**config.mk**
```make
export PLATFORM = asap7
export DESIGN_NAME = counter_seq
export DESIGN_NICKNAME = d
export VERILOG_FILES = /design/src/rtl/counter_seq.sv
export SDC_FILE = /design/constraint.sdc
export NUM_CORES = 1
export LEC_CHECK = 0
export ABC_CLOCK_PERIOD_IN_PS = 1390
export BUFFER_PORTS_ARGS = -buffer_cell BUFx4_ASAP7_75t_R
export CORE_UTILIZATION = 30
export CORNER = WC
export CTS_CLUSTER_DIAMETER = 50
export DETAILED_ROUTE_END_ITERATION = 6
export PLACE_DENSITY_LB_ADDON = 0.3
export SLEW_MARGIN = 20
export SYNTH_ARGS = -nofsm -noshare
export SYNTH_HDL_FRONTEND = slang
export SYNTH_SLANG_ARGS = --single-unit
```
**constraint.sdc**
```tcl
# times in ps, capacitances in fF
create_clock -name clk -period 1390 [get_ports clk]
set_input_delay 208.5 -clock clk [delete_from_list [all_inputs] [get_ports clk]]
set_output_delay 208.5 -clock clk [all_outputs]
set_load 2 [all_outputs]
```
**src/rtl/counter_seq.sv**
```systemverilog
// Sequencer for an external loadable counter: preloads it, paces its increments
// through a prescaler and reports terminal-count events (one-shot or periodic).
module counter_seq #(
   parameter int WIDTH = 8,
   parameter int PW    = 4
) (
   input  logic             clk,
   input  logic             rst_n,
   input  logic             start,
   input  logic             stop,
   input  logic             mode,
   input  logic [WIDTH-1:0] load_val,
   input  logic [WIDTH-1:0] limit,
   input  logic [PW-1:0]    presc,
   input  logic [WIDTH-1:0] cnt_val,
   output logic             cnt_cen,
   output logic             cnt_wen,
   output logic [WIDTH-1:0] cnt_dat,
   output logic             busy,
   output logic             done,
   output logic [15:0]      periods
);

   typedef enum logic [1:0] {IDLE, LOAD, RUN} state_t;

   state_t           r_state;
   logic             r_mode;
   logic [WIDTH-1:0] r_load;
   logic [WIDTH-1:0] r_limit;
   logic [PW-1:0]    r_presc;
   logic [PW-1:0]    r_pcnt;
   logic             r_wen;
   logic             r_busy;
   logic             r_done;
   logic [15:0]      r_periods;

   logic             w_tick;
   logic             w_atLimit;

   assign w_tick    = (r_pcnt == r_presc);
   assign w_atLimit = (cnt_val == r_limit);

   // Enable is combinational on the live counter value so the counter never steps past the limit.
   assign cnt_cen = (r_state == RUN) && w_tick && !w_atLimit;
   assign cnt_wen = r_wen;
   assign cnt_dat = r_load;
   assign busy    = r_busy;
   assign done    = r_done;
   assign periods = r_periods;

   always_ff @(posedge clk or negedge rst_n) begin
      if (!rst_n) begin
         r_state   <= IDLE;
         r_mode    <= 1'b0;
         r_load    <= '0;
         r_limit   <= '0;
         r_presc   <= '0;
         r_pcnt    <= '0;
         r_wen     <= 1'b0;
         r_busy    <= 1'b0;
         r_done    <= 1'b0;
         r_periods <= '0;
      end else begin
         r_done <= 1'b0;
         // Abort has priority over every transition, including a same-cycle terminal count.
         if (stop) begin
            r_state <= IDLE;
            r_wen   <= 1'b0;
            r_busy  <= 1'b0;
         end else begin
            case (r_state)
               IDLE: begin
                  if (start) begin
                     r_mode    <= mode;
                     r_load    <= load_val;
                     r_limit   <= limit;
                     r_presc   <= presc;
                     r_periods <= '0;
                     r_state   <= LOAD;
                     r_wen     <= 1'b1;
                     r_busy    <= 1'b1;
                  end
               end
               LOAD: begin
                  r_pcnt  <= '0;
                  r_state <= RUN;
                  r_wen   <= 1'b0;
               end
               RUN: begin
                  if (w_tick) begin
                     r_pcnt <= '0;
                     if (w_atLimit) begin
                        r_done <= 1'b1;
                        if (r_periods != 16'hFFFF) begin
                           r_periods <= r_periods + 16'd1;
                        end
                        if (r_mode) begin
                           r_state <= LOAD;
                           r_wen   <= 1'b1;
                        end else begin
                           r_state <= IDLE;
                           r_busy  <= 1'b0;
                        end
                     end
                  end else begin
                     r_pcnt <= r_pcnt + PW'(1);
                  end
               end
               default: begin
                  r_state <= IDLE;
                  r_wen   <= 1'b0;
                  r_busy  <= 1'b0;
               end
            endcase
         end
      end
   end

endmodule

```
Word-level counts from Yosys, hierarchy flattened

Cells that the tools add are included.

Output and inout bits: 28
Input port bits: 33
Register bits after elaboration: 46
Logic and storage cells: 68

Equality and inequality tests: 15
Mux-type cells: 28
Reduce and logical (&&, ||, !) cells: 12
Bitwise gates (word level): 1
Add/sub/neg operators: 2

Operators with widths:

| kind                    | number |
|---|---|
| $mux W16                | 4 |
| $pmux W16 S2            | 1 |
| $add A16 B1 Y16 const B | 1 |
| $ne A16 B16 Y1 const B  | 1 |
| $ne A3 B3 Y1 const B    | 5 |
| $mux W1                 | 14 |
| $eq A8 B8 Y1            | 1 |
| $mux W2                 | 4 |
| $ne A2 B2 Y1 const B    | 4 |
| $pmux W4 S2             | 1 |
| $pmux W2 S3             | 1 |
| $reduce_and A3 Y1       | 2 |
| $reduce_and A6 Y1       | 1 |
| $reduce_and A5 Y1       | 1 |
| $add A4 B1 Y4 const B   | 1 |
| $eq A4 B4 Y1            | 1 |
| $mux W4                 | 1 |
| $reduce_and A4 Y1       | 1 |
| $reduce_bool A2 Y1      | 2 |
| $pmux W1 S3             | 1 |
| $eq A2 B1 Y1 const B    | 1 |
| $eq A2 B2 Y1 const B    | 1 |
| $logic_and A1 B1 Y1     | 2 |
| $logic_not A2 Y1        | 1 |
| other kinds (5)         | 5 |

Logic depth before layout (Yosys ltp)

Gate-level depths: netlist of run 1.

Depth in word-level cells: 5
Depth in mapped cells: 9
Gate-level depth less buffers: 5

Least setup slack after synthesis of run 1

No wires, ideal clock.

Path type: input to output
From: input port cnt_val[0]
To: output port cnt_cen
Path buffers: 0
Arrival: 371.0 ps
Slack: 810.5 ps
Cell stages on the path: 3
Required time: 1,181.5 ps
Cells stage by stage: XNOR2x2 > OR4x1 > OA21x2

Word-level cells in the longest chain between the ends: 3

RTL lines:

| item                | line | source |
|---|---|---|
| start: declaration  | 15   | `input logic [WIDTH-1:0] cnt_val,` |
| $eq A8 B8 Y1        | 41   | `assign w_atLimit = (cnt_val == r_limit);` |
| $logic_not A1 Y1    | 44   | `assign cnt_cen = (r_state == RUN) && w_tick && !w_atLimit;` |
| $logic_and A1 B1 Y1 | 44   |  |
| end: declaration    | 16   | `output logic cnt_cen,` |

No other way between the ends.

Worst setup path after layout of run 1

From: register r_pcnt[0]
To: output port cnt_cen

Word-level cells in the longest chain between the ends: 3

RTL lines:

| item                              | line | source |
|---|---|---|
| start: declaration                | 31   | `logic [PW-1:0] r_pcnt;` |
| start signal: assignment          | 106  | `r_pcnt <= r_pcnt + PW'(1);` |
| $eq A4 B4 Y1                      | 40   | `assign w_tick = (r_pcnt == r_presc);` |
| $logic_and A1 B1 Y1 (2 in series) | 44   |  |

No other way between the ends.

==> results.py, run 1 <==
metrics = {
    "outcome": {
        "run_status": "finished, final reports clean",
    },
    "global_routing": {
        "grt_start_max_net_pins": 47,
        "overflow": 0,
        "grt_usage_pct": 5.47,
        "grt_pass1_wl_um": 1270,
        "grt_pass1_vias": 2597,
    },
    "die": {
        "die_w_um": 13.4,
        "start_util_pct": 31.1,
        "core-area_um2": 126,
        "rows": 41,
        "ios": 61,
        "die_area_um2": 180,
        "die_h_um": 13.4,
    },
    "setup_path": {
        "critPathTopFamily": "flip-flops",
        "crit_path_start": "r_pcnt[0]",
        "worstPathArrival_ps": 460,
        "crit_buf_inv": 1,
        "crit_end": "cnt_cen",
        "path_cells": "XOR2x1 -> OR4x1 -> NOR2x1 -> OA21x2 -> BUFx4",
        "worstSetupPathType": "reg2out",
        "worstReg2RegEnd": "periods[3]",
        "crit_required_ps": 1182,
        "r2r-start": "r_pcnt[0]",
        "cp-start-kind": "flip-flop",
        "worstPathMaxFanout": 7,
        "cp_slowest_stage_delay_ps": 137,
        "cp-end-kind": "output pin",
        "slowest_stage": "DFFASRHQNx1",
        "critical_path_depth": 5,
        "reg2reg_slack_ps": 818,
        "r2r_cells": 5,
    },
    "power": {
        "p_leak_nw": 478,
        "peakVddDrop_mv": 0.461,
        "power_density_nw_per_um2": 1830,
    },
    "route": {
        "via_per_inst": 6.30,
        "routed_wl_um": 796,
        "drc_errors": 0,
        "via_count": 2790,
        "ant_nets": 0,
        "wl_per_cell_um": 1.80,
        "drt_pass1_iterations": 4,
        "drt_iter0_drc": 88,
    },
    "clocking": {
        "cts_hold_buf": 0,
        "post_cts.repair.setup_buffers": 0,
        "cts_resized": 0,
        "root_buffer": "BUFx4",
        "clock_latency_ps": 84,
        "clk_pin_slew_ps": 40,
        "cts_tree": "done",
        "cts_sinks": 46,
        "cts_buffers": 5,
        "htree_levels": 2,
        "cts_buffer_depth": 2,
    },
    "synthesis": {
        "synth_area_um2": 39.0,
        "ys_warn_count": 1,
        "synth_top_area_cell": "DFFASRHQNx1",
        "yosysSeqAreaShare_pct": 44.7,
        "synth_area_per_cell_um2": 0.140,
        "synthTopCellsByArea": "DFFASRHQNx1 45%, NOR2x1 7.0%, AO21x1 6.1%",
        "syn_inst": 278,
        "synth_top_area_share_pct": 44.7,
        "synth_cell_type_count": 30,
        "ys_ff_latch": 46,
    },
    "cells_and_area": {
        "n_antenna_cell": 0,
        "nNetsFinal": 393,
        "drive_gt1_share_pct": 28.8,
        "fillers": 678,
        "layout_common_cells": "65 x BUFx4, 46 x DFFASRHQNx1, 46 x TIEHIx1",
        "layout_commonest_cell": "BUFx4",
        "finish.utilization_pct": 38.0,
        "synthToLayoutAreaGrowth_pct": 22.1,
    },
    "timing": {
        "fmax_ghz": 1.50,
        "slew_viol_final": 0,
        "worstMarginPinSlew_ps": 225,
        "slew_headroom_pct": 29.8,
        "rsz0062_at_grt": "false",
        "clock_skew_ps": 5.85,
        "final-hold-violation-count": 0,
        "finalSetupViolCount": 0,
        "setup_slack_ps": 722,
        "finalSetupTns_ps": 0,
        "period_share_pct": 48.1,
        "period_needed_ps": 668,
    },
    "place": {
        "pre_cts_slack_ps": 688,
        "finalWeightedCongestion": 0.541,
        "dp_hpwl_um": 584,
        "io_buffers": 60,
    },
    "run": {
        "max_cap_violations": 0,
    },
    "worst_hold_path": {
        "hold_class": "reg2reg",
    },
}
per-stage QoR:
step | cells | total power, mW | hold WS (ps) | cell area, um2
2_1_floorplan | 323 | 0.0643 | 86.6 | 41.0
3_3_place_gp | 435 | 0.0718 | 91.6 | 46.9
3_5_place_dp | 435 | 0.0721 | 90.8 | 46.9
4_1_cts | 443 | 0.0881 | 91.1 | 47.6
5_1_grt | 443 | 0.0911 | 93.9 | 47.6
6_report | 443 | 0.0874 | 90.6 | 47.6
state kept, by name (all words and copies together), names as in the netlist:
signal / count
r_presc: 4
done: 1
cnt_dat: 8
busy: 1
r_mode: 1
cnt_wen: 1
r_limit: 8
r_state: 2
periods: 16
r_pcnt: 4
layer usage:
metal  vias to the layer above  track usage, %  routed length, um
M7                           -               0                  0
M6                           0               0                  0
M5                           0            1.02                 13
M4                          17            3.03                 92
M3                         161            9.71                355
M2                        1555            13.3                335
M1                        1057               -                  -
cell usage after synthesis:
library cell  count
AO21x1           27
BUFx3             8
XOR2x1            1
OAI21x1           3
NOR2x1           31
AOI22x1           1
NOR3x1            2
AND4x1            2
OA31x2            1
NAND2x1           3
AO221x1           7
AND2x2            6
TIEHIx1           1
XOR2x2            3
OR4x1            15
DFFASRHQNx1      46
BUFx6f            4
OR5x1             6
OA211x2           2
BUFx2            19
AO31x2            1
AND3x1            7
OR3x1             5
INVx1            38
AO32x1           12
OA21x2           10
XNOR2x2           8
AOI21x1           4
NAND3x1           1
OR2x2             4
area by class of cell:
class	count	area [um2]	area share (%)
Tap cell	82	2.39	5.02
Tie cell	46	2.01	4.22
Clock inverter	2	0.160	0.337
Multi-Input combinational cell	162	17.2	36.1
Timing Repair Buffer	61	6.20	13.0
Sequential cell	46	17.4	36.6
Inverter	38	1.66	3.49
Clock buffer	6	0.583	1.22
where the power goes:
| part | switching, mW | internal (mW) | total (mW) |
|---|---|---|---|
| combinational | 0.0151 | 0.0189 | 0.0344 |
| sequential | 0.00591 | 0.0308 | 0.0368 |
| clock | 0.0100 | 0.00618 | 0.0162 |
| total | 0.0310 | 0.0559 | 0.0874 |
how the worst min path moves through the flow:
| stage | end | cells past startpoint | slack, ps | start |
|---|---|---|---|---|
| 4_1_cts | r_pcnt[3] | 1 | 91 | r_pcnt[3] |
| 5_1_grt | r_pcnt[3] | 1 | 94 | r_pcnt[3] |
| 3_3_place_gp | r_pcnt[3] | 1 | 92 | r_pcnt[3] |
| 6_report | r_pcnt[3] | 1 | 91 | r_pcnt[3] |
| 2_1_floorplan | r_pcnt[3] | 1 | 87 | r_pcnt[3] |
| 3_5_place_dp | r_pcnt[3] | 1 | 91 | r_pcnt[3] |
cells by family (layout without fill, tap and decap cells):
logic type	Yosys count	after routing	synth area share, %
AO/OA/AOI/OAI	68	68	19.1
XOR/XNOR	12	12	4.97
buffers and inverters	69	107	11.1
flip-flops	46	46	44.7
other	1	46	0.112
AND/OR/NAND/NOR	82	82	20.0
worst reg2reg max path, delay by kind of cell (launching register included):
kind | cells | stage delay (ps)
xor+xnor | 1 | 52
flops | 1 | 137
simple gates | 2 | 208
compound gates | 2 | 149
(Power assumes the default switching activity.)
==> inputs of run 2 (changes only) <==
--- a/config.mk
+++ b/config.mk
@@ -5,7 +5,7 @@
 export SDC_FILE = /design/constraint.sdc
 export NUM_CORES = 1
 export LEC_CHECK = 0
-export ABC_CLOCK_PERIOD_IN_PS = 1390
+export ABC_CLOCK_PERIOD_IN_PS = 580
 export BUFFER_PORTS_ARGS = -buffer_cell BUFx4_ASAP7_75t_R
 export CORE_UTILIZATION = 30
 export CORNER = WC
==> constraint.sdc (replaced) <==
# times in ps, capacitances in fF
create_clock -name clk -period 580 [get_ports clk]
set_input_delay 87 -clock clk [delete_from_list [all_inputs] [get_ports clk]]
set_output_delay 87 -clock clk [all_outputs]
set_load 2 [all_outputs]
==> results.py, run 2 (synthesis results as in run 1) <==
metrics = {
    "clocking": {
        "clock_latency_ps": 84,
        "clk_pin_slew_ps": 42,
        "cts_buffer_depth": 2,
        "post_cts.repair.setup_buffers": 0,
        "cts_resized": 0,
        "cts_tree": "done",
        "cts_sinks": 46,
        "root_buffer": "BUFx4",
        "cts_hold_buf": 0,
        "htree_levels": 2,
        "cts_buffers": 5,
    },
    "worst_hold_path": {
        "hold_class": "in2async",
    },
    "cells_and_area": {
        "drive_gt1_share_pct": 30.0,
        "final_area_um2": 48.3,
        "synthToLayoutAreaGrowth_pct": 23.7,
        "nNetsFinal": 399,
        "post_layout_nonfiller_instances": 449,
        "fillers": 640,
        "largest_reg_flops": 16,
        "layout_common_cells": "65 x BUFx4, 46 x DFFASRHQNx1, 46 x TIEHIx1",
        "n_antenna_cell": 0,
        "layout_commonest_cell": "BUFx4",
    },
    "route": {
        "via_per_inst": 6.19,
        "wl_per_cell_um": 1.71,
        "routed_wl_um": 768,
        "via_count": 2781,
        "drt_pass1_iterations": 4,
        "ant_nets": 0,
        "drc_errors": 0,
        "drt_iter0_drc": 99,
    },
    "die": {
        "die_w_um": 13.4,
        "ios": 61,
        "start_util_pct": 31.1,
        "die_area_um2": 180,
        "rows": 41,
        "die_h_um": 13.4,
        "core-area_um2": 126,
    },
    "setup_path": {
        "worstPathMaxFanout": 6,
        "crit_required_ps": 493,
        "critPathTopFamily": "flip-flops",
        "path_cells": "XOR2x2 -> OR4x1 -> NOR2x1 -> OA21x2 -> BUFx4",
        "cp-start-kind": "flip-flop",
        "crit_buf_inv": 1,
        "cp-end-kind": "output pin",
        "slowest_stage": "DFFASRHQNx1",
        "worstPathArrival_ps": 433,
        "worstSetupPathType": "reg2out",
        "cp_slowest_stage_delay_ps": 116,
    },
    "timing": {
        "slew_viol_final": 0,
        "worstMarginPinSlew_ps": 189,
        "final-hold-violation-count": 0,
        "finalSetupViolCount": 0,
        "clock_skew_ps": 6.54,
        "fmax_ghz": 1.92,
        "period_needed_ps": 520,
        "setup_slack_ps": 59.8,
        "slew_headroom_pct": 40.8,
        "rsz0062_at_grt": "false",
        "period_share_pct": 89.7,
        "finalSetupTns_ps": 0,
    },
    "global_routing": {
        "grt_start_max_net_pins": 47,
        "grt_pass1_vias": 2563,
        "grt_usage_pct": 5.39,
        "overflow": 0,
        "grt_pass1_wl_um": 1260,
    },
    "run": {
        "max_cap_violations": 0,
    },
    "place": {
        "pre_cts_slack_ps": 98.7,
        "finalWeightedCongestion": 0.534,
        "place_area_um2": 47.4,
        "dp_hpwl_um": 579,
        "io_buffers": 60,
        "dp_cells": 441,
    },
    "power": {
        "peakVddDrop_mv": 1.44,
        "p_leak_nw": 492,
        "power_density_nw_per_um2": 4470,
    },
    "outcome": {
        "run_status": "finished, final reports clean",
    },
}
-- run 2: cell count changes in the layout (fill, tap and decap cells not counted), sizes merged --
cell,change
BUF,+6
-- run 2: area by class of cell --
cell class                 instances  area, um2  area share, %
clock buffer                       6      0.714           1.48
tap                               82       2.39           4.95
tie                               46       2.01           4.17
multi-input combinational        162       17.2           35.6
inverter                          38       1.66           3.44
clock inverter                     2      0.190          0.393
sequential                        46       17.4           36.1
timing repair buffer              67       6.65           13.8
-- run 2: per-stage QoR --
step                hold slack [ps]  total power, mW  utilization, %
finish                         17.2            0.216            38.4
global route                   28.4            0.225            38.4
CTS                            29.3            0.218            38.4
detailed placement             91.9            0.173            37.7
global placement               91.4            0.173            37.7
floorplan                      58.8            0.154               -
-- run 2: worst register-to-register path: stages, from the launching register on --
cell,delay [ps]
DFFASRHQNx1,122
OR5x1,112
NOR3x1,49
AO31x2,77
AOI21x1,67
AO32x1,64
-- run 2: path summary, 6_finish.rpt --
kind	startpoint	to	slack [ps]	cells past startpoint
worst min register to register	r_pcnt[3]	r_pcnt[3]	91	1
max in group asynchronous	rst_n	periods[11]	497	1
worst max-delay path	r_pcnt[3]	cnt_cen	60	5
worst min-delay path	rst_n	periods[8]	17	1
worst max register to register	periods[1]	periods[7]	88	5
min in group clk	load_val[6]	cnt_dat[6]	38	2
-- run 2: routing by layer --
| metal | GRT usage [%] | vias up | wire length [um] |
|---|---|---|---|
| M1 | - | 1069 | - |
| M4 | 3.37 | 28 | 105 |
| M5 | 1.26 | 0 | 19 |
| M2 | 12.9 | 1496 | 313 |
| M3 | 9.17 | 188 | 331 |
| M7 | 0 | - | 0 |
| M6 | 0 | 0 | 0 |
-- run 2: power breakdown --
part / switching, mW / total [mW] / internal [mW]
clock: 0.0249 / 0.0445 / 0.0195
sequential: 0.0119 / 0.0858 / 0.0738
combinational: 0.0383 / 0.0854 / 0.0467
